File: config.mk
export PLATFORM = asap7
export DESIGN_NAME = fifo_uart_tx
export DESIGN_NICKNAME = d
export VERILOG_FILES = /design/src/rtl/fifo_uart_tx.sv
export SDC_FILE = /design/constraint.sdc
export NUM_CORES = 1
export LEC_CHECK = 0
export ABC_AREA = 1
export BUFFER_PORTS_ARGS = -buffer_cell BUFx4_ASAP7_75t_R
export CORE_UTILIZATION = 30
export CORNER = BC
export DETAILED_ROUTE_END_ITERATION = 10
export HOLD_SLACK_MARGIN = 6.0
export PLACE_DENSITY_LB_ADDON = 0.05
export RECOVER_POWER = 100
export SLEW_MARGIN = 20
export SYNTH_ARGS = -nofsm -noshare
export SYNTH_HDL_FRONTEND = slang
export SYNTH_SLANG_ARGS = --single-unit
File: constraint.sdc
# times in ps, capacitances in fF
create_clock -name clk_single_domain -period 250 [get_ports clk_single_domain]
set_input_delay 0 -clock clk_single_domain [delete_from_list [all_inputs] [get_ports clk_single_domain]]
set_output_delay 0 -clock clk_single_domain [all_outputs]
set_load 1 [all_outputs]
File: src/rtl/fifo_uart_tx.sv
// UART transmitter draining an upstream FIFO: IDLE->REQ->WAIT->frame.
// Optional even parity bit when FIFO_UART_TX_PARITY_EN is defined.
module fifo_uart_tx #(
  parameter int CLKS_PER_BIT = 4
) (
  input  logic       clk_single_domain,
  input  logic       rst,
  input  logic       empty,
  input  logic [7:0] rdata,
  input  logic       rvalid,
  output logic       ren,
  output logic       tx,
  output logic       busy,
  output logic       byte_done
);

  localparam int TW = (CLKS_PER_BIT > 1) ? $clog2(CLKS_PER_BIT) : 1;
  localparam logic [TW-1:0] T_LAST = TW'(CLKS_PER_BIT - 1);

  typedef enum logic [2:0] {
    IDLE,
    REQ,
    WAIT,
    START,
    DATA,
`ifdef FIFO_UART_TX_PARITY_EN
    PARITY,
`endif
    STOP
  } state_t;

  state_t        state_q, state_d;
  logic [TW-1:0] timer_q, timer_d;
  logic [2:0]    idx_q, idx_d;
  logic [7:0]    shreg_q, shreg_d;
  logic          tx_q, tx_d;
  logic          t_last;
  logic          ren_c, done_c;

  assign t_last = (timer_q == T_LAST);

  always_ff @(posedge clk_single_domain) begin
    if (rst) begin
      state_q <= IDLE;
      timer_q <= '0;
      idx_q   <= '0;
      shreg_q <= '0;
      tx_q    <= 1'b1;
    end else begin
      state_q <= state_d;
      timer_q <= timer_d;
      idx_q   <= idx_d;
      shreg_q <= shreg_d;
      tx_q    <= tx_d;
    end
  end

  always_comb begin
    state_d = state_q;
    idx_d   = idx_q;
    shreg_d = shreg_q;
    ren_c   = 1'b0;
    done_c  = 1'b0;
    unique case (state_q)
      IDLE: begin
        if (!empty) state_d = REQ;
      end
      REQ: begin
        ren_c   = 1'b1;
        state_d = WAIT;
      end
      WAIT: begin
        if (rvalid) begin
          shreg_d = rdata;
          state_d = START;
        end else begin
          state_d = IDLE;
        end
      end
      START: begin
        if (t_last) state_d = DATA;
      end
      DATA: begin
        if (t_last) begin
          idx_d = idx_q + 3'd1;
          if (idx_q == 3'd7) begin
`ifdef FIFO_UART_TX_PARITY_EN
            state_d = PARITY;
`else
            state_d = STOP;
`endif
          end
        end
      end
`ifdef FIFO_UART_TX_PARITY_EN
      PARITY: begin
        if (t_last) state_d = STOP;
      end
`endif
      STOP: begin
        if (t_last) begin
          done_c  = 1'b1;
          state_d = IDLE;
        end
      end
      default: state_d = IDLE;
    endcase
  end

  // Bit timer runs only while a frame is on the line
  always_comb begin
    timer_d = '0;
    if (state_q == START || state_q == DATA ||
`ifdef FIFO_UART_TX_PARITY_EN
        state_q == PARITY ||
`endif
        state_q == STOP) begin
      timer_d = t_last ? '0 : timer_q + 1'b1;
    end
  end

  // tx is registered, so it is computed from the upcoming state
  always_comb begin
    tx_d = 1'b1;
    unique case (state_d)
      START:  tx_d = 1'b0;
      DATA:   tx_d = shreg_d[idx_d];
`ifdef FIFO_UART_TX_PARITY_EN
      PARITY: tx_d = ^shreg_q;
`endif
      default: tx_d = 1'b1;
    endcase
  end

  assign tx        = tx_q;
  assign busy      = (state_q != IDLE);
  assign ren       = ren_c & ~rst;
  assign byte_done = done_c & ~rst;

endmodule

==> results.md, run 1 <==
* Run status: completed
* R2r endpoint: tx
* Worst Skew at 1.966 ps
* Compound-Gate Fraction of Synth Area at 19.34%
* WHS Path Cells at 5
* Share of layout cells above drive strength 1 at 30.97%
* Relative slew slack at 77.77%
* Adder-cell share of the synthesized area at 0%
* Overall routing resource usage at 4.311%
* Place WS at 37.15 ps
* Hold_buf cts at 10
* Starting density of the core at 31.17%
* Simple logic cell fraction of the synthesized area at 40.79%
* Final-report max-slew violation count at 0
* Reg2reg start: state_q[0]
* Area of the multi-input gates at 9.506 µm²
* Area Growth Syn to Fin at 22.65%
* Design area at 19.42 µm²
* FP Rows at 26
* Hold violation total from the final report at 0
* Mapped Avg Cell Area at 0.1227 µm²
* Hold WS at 10.33 ps
* Largest net degree at the start of global routing at 12
* Fmax at 4385 MHz
* Critical path class: register to register
* Ys Warns at 1
* Worst skew pair latency at 33 ps
* Crit. End Element: register
* Setup-failing EPs final at 0
* Nets at 168
* Final antenna-violating net count at 0
* Root buf cell: BUFx2
* Die width at 9.264 µm
* Final wirelength at 279 µm
* Post-synthesis sequential area ratio at 31.31%
* Number of H-tree levels at 1
* Worst Setup Slack, final at 21.93 ps
* Post-synth top cells: NOR2x1, NAND2x1, DFFHQNx1
* P per Cell Area at 11280 nW/µm²
* Overflow after GRT at 0
* I/O pin count at 16
* Vias in the first global route at 1072
* Final Util at 38.23%
* Startpoint types: register
* Post-DP Area at 18.59 µm²
* Non-filler cells, final at 207
* Register area at 4.957 µm²
* Core area at 50.80 µm²
* Distinct cells, synth at 22
* Routed WL per cell at 1.348 µm
* Worst Hold End: shreg_q[4]
* Fill cells at 267
* Fin crit period at 228.1 ps
* Xor/xnor cell area share of the yosys netlist at 1.013%
* Cts bufs inserted at 3
* Post-synth ARST share at 0%
* Die H at 9.264 µm
* Static Leakage at 11.01 nW
* HP Class: input pin to register
* Post-Synthesis Cells at 129
* Max-cap violation count at 0
* Reg2Reg Depth at 9
* Worst-path maximum fanout at 10
* Vias post-DR at 1083
* Synth Register Bits at 17
* Vias/cell at 5.232
* CTS sink cnt at 17
* Placed cells at 193
* DR pass1 iterations at 2
* Least-Margin Pin Slew at 71.14 ps
* Synth top area cells: DFFHQNx1, NOR2x1, NAND2x1
* Largest family of logic cells by synthesized area: simple AND/OR/NAND/NOR gates
* Reg2reg setup slack at 22 ps
* Clk pin slew, worst setup/hold paths at 23 ps
* Area leader, netlist: DFFHQNx1
* Initial drt markers at 22
* Synth Cell Area at 15.83 µm²
* Top-count cell post-synth: NOR2x1
* Critical Path AT at 253 ps
* CTS tree: done
* CTS max path bufs at 2
* Post-route setup TNS at 0 ps
* Antenna cells at 0
* Residual DRC at 0
* Tcrit/Tclk final at 91.23%
* Req. time, crit path at 275 ps
* Yosys top cell area share at 31.31%
* Global-route wire length before repair at 475 µm
* Pwr Total at 0.2191 mW
* Maximum VDD drop at 0.001879 V
* DIE AREA at 85.82 µm²
* Min-delay src: rdata[4]
* Unrepaired setup endpoints after global routing: no
* Synth Net Count at 141
* DP HPWL at 222 µm
* Post-cts sizing count at 0
* Ys flop type: DFFHQNx1
* Setup Fix Bufs, Post-CTS at 0
* GP Congestion at 0.5294
* Port Buffers at 15
## final cells by class
class                   count  share of cell area [%]
inverters                  18                   4.580
flip-flops and latches     17                   25.53
multi-input cells          91                   48.95
repair buffers             25                   11.64
well taps                  52                   7.808
clock buffers               4                   1.501
## worst max path at each step
stage	from	endpoint	slack, ps	depth (start not counted)
6_report	state_q[0]	tx	22	9
3_5_place_dp	state_q[0]	tx	37	9
3_3_place_gp	state_q[0]	tx	38	9
5_1_grt	state_q[0]	tx	14	9
4_1_cts	state_q[0]	tx	37	9
2_1_floorplan	state_q[1]	tx	59	9
## where the power goes
group	switching [mW]	internal, mW	total (mW)
clock	0.0341	0.0214	0.0555
combinational	0.0280	0.0236	0.0515
sequential	0.00400	0.108	0.112
total	0.0660	0.153	0.219
## worst max-delay path, stage by stage, from the launching register on
cell and delay [ps]:
DFFHQNx1 58, NAND2x1 45, INVx6 13, NAND2x2 24, NOR2x1 14, AOI21x1 14, NAND2x1 9, AOI21x1 11
NOR3x1 14, OAI21x1 10
## flip-flops by register name, indices dropped and copies added (netlist names)
register	count
shreg_q	8
state_q	3
tx	1
idx_q	3
timer_q	2
## logic make-up after synthesis
group / Yosys count
AO/OA/AOI/OAI: 27
XOR/XNOR: 1
buffers and inverters: 21
flip-flops: 17
AND/OR/NAND/NOR: 63
## metal layers
layer	vias to the layer above	wire length, µm	track usage (%)
M7	-	0	0
M6	0	0	0
M5	0	13	1.824
M4	15	14	1.369
M3	33	126	7.933
M2	577	125	9.958
M1	458	-	-
## cell usage in the layout (no fill, tap or decap), drive strengths merged
master and n:
INV 18, XOR2 1, NAND2 23, AND4 2, AOI21 13, AO21 2, OA21 4, NAND3 1
AO221 1, DFFHQN 17, NOR3 6, BUF 29, NOR2 23, OR3 1, AND2 6, OAI21 7
OR2 1
(Power assumes the default switching activity.)
==> run 2: changes to the inputs <==
--- a/config.mk
+++ b/config.mk
@@ -7,6 +7,8 @@
 export LEC_CHECK = 0
 export ABC_AREA = 1
 export BUFFER_PORTS_ARGS = -buffer_cell BUFx4_ASAP7_75t_R
+export CELL_PAD_IN_SITES_DETAIL_PLACEMENT = 1
+export CELL_PAD_IN_SITES_GLOBAL_PLACEMENT = 1
 export CORE_UTILIZATION = 30
 export CORNER = BC
 export DETAILED_ROUTE_END_ITERATION = 10
==> run 2 against run 1 <==
  * Via count shrank 3.6%
  * Utilization is the same
  * Clock power is essentially flat
  * Sequential share of layout area is the same
  * Critical path depth is the same
  * Non-clock buffer count is the same
  * Cell count is the same
  * Register-to-register slack gained 5 ps
  * Worst hold slack gained 0.24 ps
  * Worst setup slack gained 5.1 ps
  * Combinational power shrank 1%
  * Largest cell class unchanged
==> results.md, run 2 (same netlist as run 1, synthesis figures left out) <==
* Least-Margin Pin Slew at 68.10 ps (-3.036 ps)
* Initial drt markers at 18 (-18%)
* Starting density of the core at 31.17% (unchanged)
* Core area at 50.80 µm² (unchanged)
* Most frequent cells in the layout: NAND2x1, NOR2x1, DFFHQNx1
* Tcrit/Tclk final at 89.18% (-2.1 points)
* Unrepaired setup endpoints after global routing: no
* Clk pin slew, worst setup/hold paths at 24 ps (about the same)
* Switch Pwr at 0.06565 mW (-0.60%)
* Share of layout cells above drive strength 1 at 30.97% (unchanged)
* Startpoint types: register
* Worst skew pair latency at 34 ps (about the same)
* Cts bufs inserted at 3 (unchanged)
* Post-route setup TNS at 0 ps (unchanged)
* Relative slew slack at 78.72% (+0.95 points)
* Int Pwr at 0.1530 mW (about the same)
* Biggest register: shreg_q
* Root buf cell: BUFx2
* Final wirelength at 276 µm (-1.1%)
* Residual DRC at 0 (unchanged)
* Reg power frac at 51.2% (about the same)
* P per Cell Area at 11260 nW/µm² (-0.19%)
* Run status: completed
* Die width at 9.264 µm (unchanged)
* Overall routing resource usage at 4.367% (+0.055 points)
* CP max stage delay at 57 ps (about the same)
* GP Congestion at 0.5075 (-4.1%)
* Maximum VDD drop at 0.002419 V (+29%)
* Crit path buffers/inverters at 1 (unchanged)
* Global-route wire length before repair at 475 µm (unchanged)
* Fmax at 4486 MHz (+2.3%)
* CP Cell Sequence: NAND2x1, INVx6, NAND2x2, NOR2x1, AOI21x1, NAND2x1, AOI21x1, NOR3x1, OAI21x1
* CTS max path bufs at 2 (unchanged)
* CTS sink cnt at 17 (unchanged)
* Critical Path AT at 248 ps (-5 ps)
* Fin crit period at 222.9 ps (-5.135 ps)
* Setup-failing EPs final at 0 (unchanged)
* Most common cell after layout, fill and taps aside: NAND2x1
* Worst Skew at 2.651 ps (+0.6849 ps)
* FP Rows at 26 (unchanged)
* Worst-path maximum fanout at 10 (unchanged)
* Routed WL per cell at 1.333 µm (-1.1%)
* Sw Share at 30.02% (-0.12 points)
* Combinational Power Share at 23.3% (-0.2 points)
* Die H at 9.264 µm (unchanged)
* Fill cells at 334 (+25%)
* Port Buffers at 15 (unchanged)
* Nets at 168 (unchanged)
* Static Leakage at 11.01 nW (unchanged)
* Non-filler cells, final at 207 (unchanged)
* Worst path slowest cell: DFFHQNx1
* Number of H-tree levels at 1 (unchanged)
* Largest register FFs at 8 (unchanged)
* Area Growth Syn to Fin at 22.65% (unchanged)
* DIE AREA at 85.82 µm² (unchanged)
* Clk pwr share at 25.5% (+0.2 points)
* Req. time, crit path at 275 ps (about the same)
* Vias post-DR at 1044 (-3.6%)
* Final Util at 38.23% (unchanged)
* CTS tree: done
* I/O pin count at 16 (unchanged)
* Top Registers: shreg_q: 8 flops, idx_q: 3 flops, state_q: 3 flops
* Critical path class: register to register
* DP HPWL at 228.2 µm (+2.8%)
* Placed cells at 193 (unchanged)
* Crit. End Element: register
* Vias in the first global route at 1079 (+0.65%)
* Antenna cells at 0 (unchanged)
* Largest net degree at the start of global routing at 12 (unchanged)
* Max-cap violation count at 0 (unchanged)
* HP Class: input pin to register
* Reg2reg setup slack at 27 ps (+5 ps)
* DR pass1 iterations at 2 (unchanged)
* Top delay family on crit path: simple AND/OR/NAND/NOR gates
* Final antenna-violating net count at 0 (unchanged)
* Hold violation total from the final report at 0 (unchanged)
* Final-report max-slew violation count at 0 (unchanged)
* Overflow after GRT at 0 (unchanged)
* Setup Fix Bufs, Post-CTS at 0 (unchanged)
* Vias/cell at 5.043 (-3.6%)
-- run 2: cell counts in the layout (fill, tap and decap cells not counted) --
No cell type changed its count.
-- run 2: what timing repair did --
action / in CTS / in global routing
setup endpoints to repair: 0 / 0
resized for setup: 0 / 0
endpoints found under the hold margin: 11 / 0
hold buffers: 10 / 0
-- run 2: metal layers --
| metal | vias to the layer above | routed length, µm | part of all wire (%) | GRT usage (%) |
|---|---|---|---|---|
| M6 | 0 | 0 | 0 | 0 |
| M5 | 0 | 13 | 4.7 | 2.170 |
| M4 | 14 | 12 | 4.3 | 1.369 |
| M7 | - | 0 | 0 | 0 |
| M3 | 29 | 124 | 45 | 7.897 |
| M1 | 458 | - | - | - |
| M2 | 543 | 125 | 45 | 9.966 |
-- run 2: stage by stage --
stage	area [µm²]	worst slack [ps]	hold WS, ps	power [mW]
after floorplan	15.83	59.18	17.73	0.1543
after global placement	18.59	42.69	21.69	0.1651
after detailed placement	18.59	39.78	21.96	0.1651
after CTS	19.61	40.53	9.512	0.2210
after global routing	19.42	18.26	9.045	0.2255
final	19.42	27.06	10.56	0.2187
-- run 2: path summary, 6_finish.rpt --
check / start / endpoint / depth (start not counted)
hold reg to reg: shreg_q[2] / shreg_q[2] / 3
setup / recovery: state_q[0] / tx / 9
hold / removal: rdata[7] / shreg_q[7] / 5
setup reg to reg: state_q[0] / tx / 9
-- run 2: power by group through the flow --
stage                     logic [mW]  clock network, mW  registers (mW)
after floorplan               0.0393                  0           0.115
after global placement        0.0484                  0           0.117
after detailed placement      0.0484                  0           0.117
after CTS                     0.0518             0.0568           0.112
after global routing          0.0533             0.0598           0.112
final                         0.0509             0.0558           0.112
-- run 2: worst reg2reg max path, delay by kind of cell (launching register included) --
kind	cells	stage delay, ps
simple gates	5	109
compound gates	3	35
buf+inv	1	14
flops	1	57
-- run 2: area by class of cell --
type	instances	area [µm²]	area share, %
multi-input combinational	91	9.506	48.95
sequential	17	4.957	25.53
timing repair buffer	25	2.260	11.64
tap	52	1.516	7.808
inverter	18	0.8894	4.580
clock buffer	4	0.2916	1.501
==> run 3: changes to the inputs <==
--- a/config.mk
+++ b/config.mk
@@ -14,7 +14,6 @@
 export DETAILED_ROUTE_END_ITERATION = 10
 export HOLD_SLACK_MARGIN = 6.0
 export PLACE_DENSITY_LB_ADDON = 0.05
-export RECOVER_POWER = 100
 export SLEW_MARGIN = 20
 export SYNTH_ARGS = -nofsm -noshare
 export SYNTH_HDL_FRONTEND = slang
==> run 3 against run 2 <==
  * Register-to-register slack gained 13 ps
  * Maximum frequency grew 6.3%
  * Clock skew shrank 0.088 ps
  * Final area grew 0.98%
  * Sequential cell count is the same
  * Critical endpoint unchanged
  * Utilization grew 0.37 points
  * Sequential share of layout area shrank 0.25 points
  * Worst hold slack is essentially flat
  * Cell count is the same
  * Total power grew 0.24%
==> results.md, run 3 (same netlist as run 1, synthesis figures left out) <==
* Run status: completed
* Worst-path maximum fanout at 10 (unchanged)
* Clk pwr share at 25.4% (about the same)
* Most frequent cells in the layout: NOR2x1, NAND2x1, DFFHQNx1
* Final Util at 38.61% (+0.37 points)
* Top delay family on crit path: simple AND/OR/NAND/NOR gates
* Antenna cells at 0 (unchanged)
* Biggest register: shreg_q
* Post-cts sizing count at 0 (unchanged)
* Routed wl M3 at 124 µm (unchanged)
* DR pass1 iterations at 2 (unchanged)
* P per Cell Area at 11180 nW/µm² (-0.73%)
* Hold WS at 10.58 ps (+0.01910 ps)
* FP Rows at 26 (unchanged)
* DP HPWL at 228.2 µm (unchanged)
* Die width at 9.264 µm (unchanged)
* Largest register FFs at 8 (unchanged)
* Nets at 168 (unchanged)
* Cts bufs inserted at 3 (unchanged)
* Core area at 50.80 µm² (unchanged)
* Most common cell after layout, fill and taps aside: NOR2x1
* Global-route wire length before repair at 475 µm (unchanged)
* DIE AREA at 85.82 µm² (unchanged)
* Post-DP Area at 18.59 µm² (unchanged)
* Startpoint types: register
* Die H at 9.264 µm (unchanged)
* Final-report max-slew violation count at 0 (unchanged)
* CP Cell Sequence: NAND2x2, INVx6, NAND2x2, NOR2x1, AOI21x1, NAND2x1, AOI21x1, NOR3x1, OAI21x1
* Design area at 19.61 µm² (+0.98%)
* Residual DRC at 0 (unchanged)
* Sw Share at 30.11% (+0.087 points)
* Hold violation total from the final report at 0 (unchanged)
* CTS max path bufs at 2 (unchanged)
* CTS sink cnt at 17 (unchanged)
* WHS Path Cells at 5 (unchanged)
* Switch Pwr at 0.06599 mW (+0.53%)
* Post-route setup TNS at 0 ps (unchanged)
* Setup Fix Bufs, Post-CTS at 0 (unchanged)
* Vias post-DR at 1036 (-0.77%)
* Combinational Power Share at 23.3% (about the same)
* Int Pwr at 0.1532 mW (+0.11%)
* Relative slew slack at 80.35% (+1.6 points)
* Critical Path AT at 235 ps (-13 ps)
* Routed WL per cell at 1.324 µm (-0.72%)
* Port Buffers at 15 (unchanged)
* Worst Skew at 2.564 ps (-0.08752 ps)
* Crit path buffers/inverters at 1 (unchanged)
* Worst skew pair latency at 34 ps (about the same)
* M4 WL at 13 µm (+8.3%)
* WP depth at 9 (unchanged)
* Max-cap violation count at 0 (unchanged)
* Overall routing resource usage at 4.367% (unchanged)
* Reg power frac at 51.3% (about the same)
* Req. time, crit path at 275 ps (about the same)
* Fin crit period at 209.7 ps (-13.20 ps)
* Root buf cell: BUFx2
* Share of layout cells above drive strength 1 at 33.55% (+2.6 points)
* Final antenna-violating net count at 0 (unchanged)
* Crit. End Element: register
* Top Registers: shreg_q: 8 flops, idx_q: 3 flops, state_q: 3 flops
* GP Congestion at 0.5075 (unchanged)
* Vias in the first global route at 1079 (unchanged)
* Unrepaired setup endpoints after global routing: no
* HP Class: input pin to register
* Starting density of the core at 31.17% (unchanged)
* Static Leakage at 11.26 nW (+2.3%)
* Wl on M2 at 123 µm (-1.6%)
* Overflow after GRT at 0 (unchanged)
* Fmax at 4768 MHz (+6.3%)
* Largest net degree at the start of global routing at 12 (unchanged)
* CTS tree: done
* CP max stage delay at 59 ps (+2 ps)
* Critical path class: register to register
* Maximum VDD drop at 0.002413 V (-0.23%)
* Reg2Reg Depth at 9 (unchanged)
* Least-Margin Pin Slew at 62.89 ps (-5.214 ps)
* Area Growth Syn to Fin at 23.85%
* Hold_buf cts at 10 (unchanged)
* Number of H-tree levels at 1 (unchanged)
* I/O pin count at 16 (unchanged)
* Tcrit/Tclk final at 83.90% (-5.3 points)
* Clk pin slew, worst setup/hold paths at 23 ps (about the same)
* Setup-failing EPs final at 0 (unchanged)
* Initial drt markers at 17 (-1)
* Vias/cell at 5.005 (-0.77%)
* Final wirelength at 274 µm (-0.72%)
* Worst path slowest cell: DFFHQNx1
[run 3: cell type report]
| class | instances | area, µm² |
|---|---|---|
| Clock buffer | 4 | 0.2916 |
| Fill cell | 334 | 31.19 |
| Inverter | 18 | 0.9040 |
| Multi-Input combinational cell | 91 | 9.681 |
| Sequential cell | 17 | 4.957 |
| Tap cell | 52 | 1.516 |
| Timing Repair Buffer | 25 | 2.260 |
[run 3: power groups by stage]
stage / clock network, mW / logic [mW] / registers [mW]
4_1_cts: 0.0568 / 0.0518 / 0.112
2_1_floorplan: 0 / 0.0393 / 0.115
3_5_place_dp: 0 / 0.0484 / 0.117
5_1_grt: 0.0598 / 0.0537 / 0.113
6_report: 0.0556 / 0.0511 / 0.112
3_3_place_gp: 0 / 0.0484 / 0.117
[run 3: worst paths after layout]
kind | slack [ps] | start | endpoint
max | 40 | state_q[0] | tx
min reg2reg | 49 | shreg_q[2] | shreg_q[2]
min | 11 | rdata[7] | shreg_q[7]
max reg2reg | 40 | state_q[0] | tx
[run 3: worst min-delay path, cell delays in order]
cell and delay, ps:
BUFx2 10, BUFx4 17, NOR2x1 7, AOI21x1 7, AND2x2 15
[run 3: per-stage QoR]
stage,total power [mW],cells,setup slack (ps)
finish,0.2192,207,40.26
global route,0.2262,207,31.13
CTS,0.2210,207,40.53
detailed placement,0.1651,193,39.78
global placement,0.1651,193,42.69
floorplan,0.1543,129,59.18
[run 3: layer usage]
layer  vias up  global-route usage [%]  part of all wire (%)
M7           -                       0                     0
M6           0                       0                     0
M5           0                   2.170                   4.7
M4          14                   1.369                   4.7
M3          27                   7.897                    45
M2         537                   9.966                    45
M1         458                       -                     -
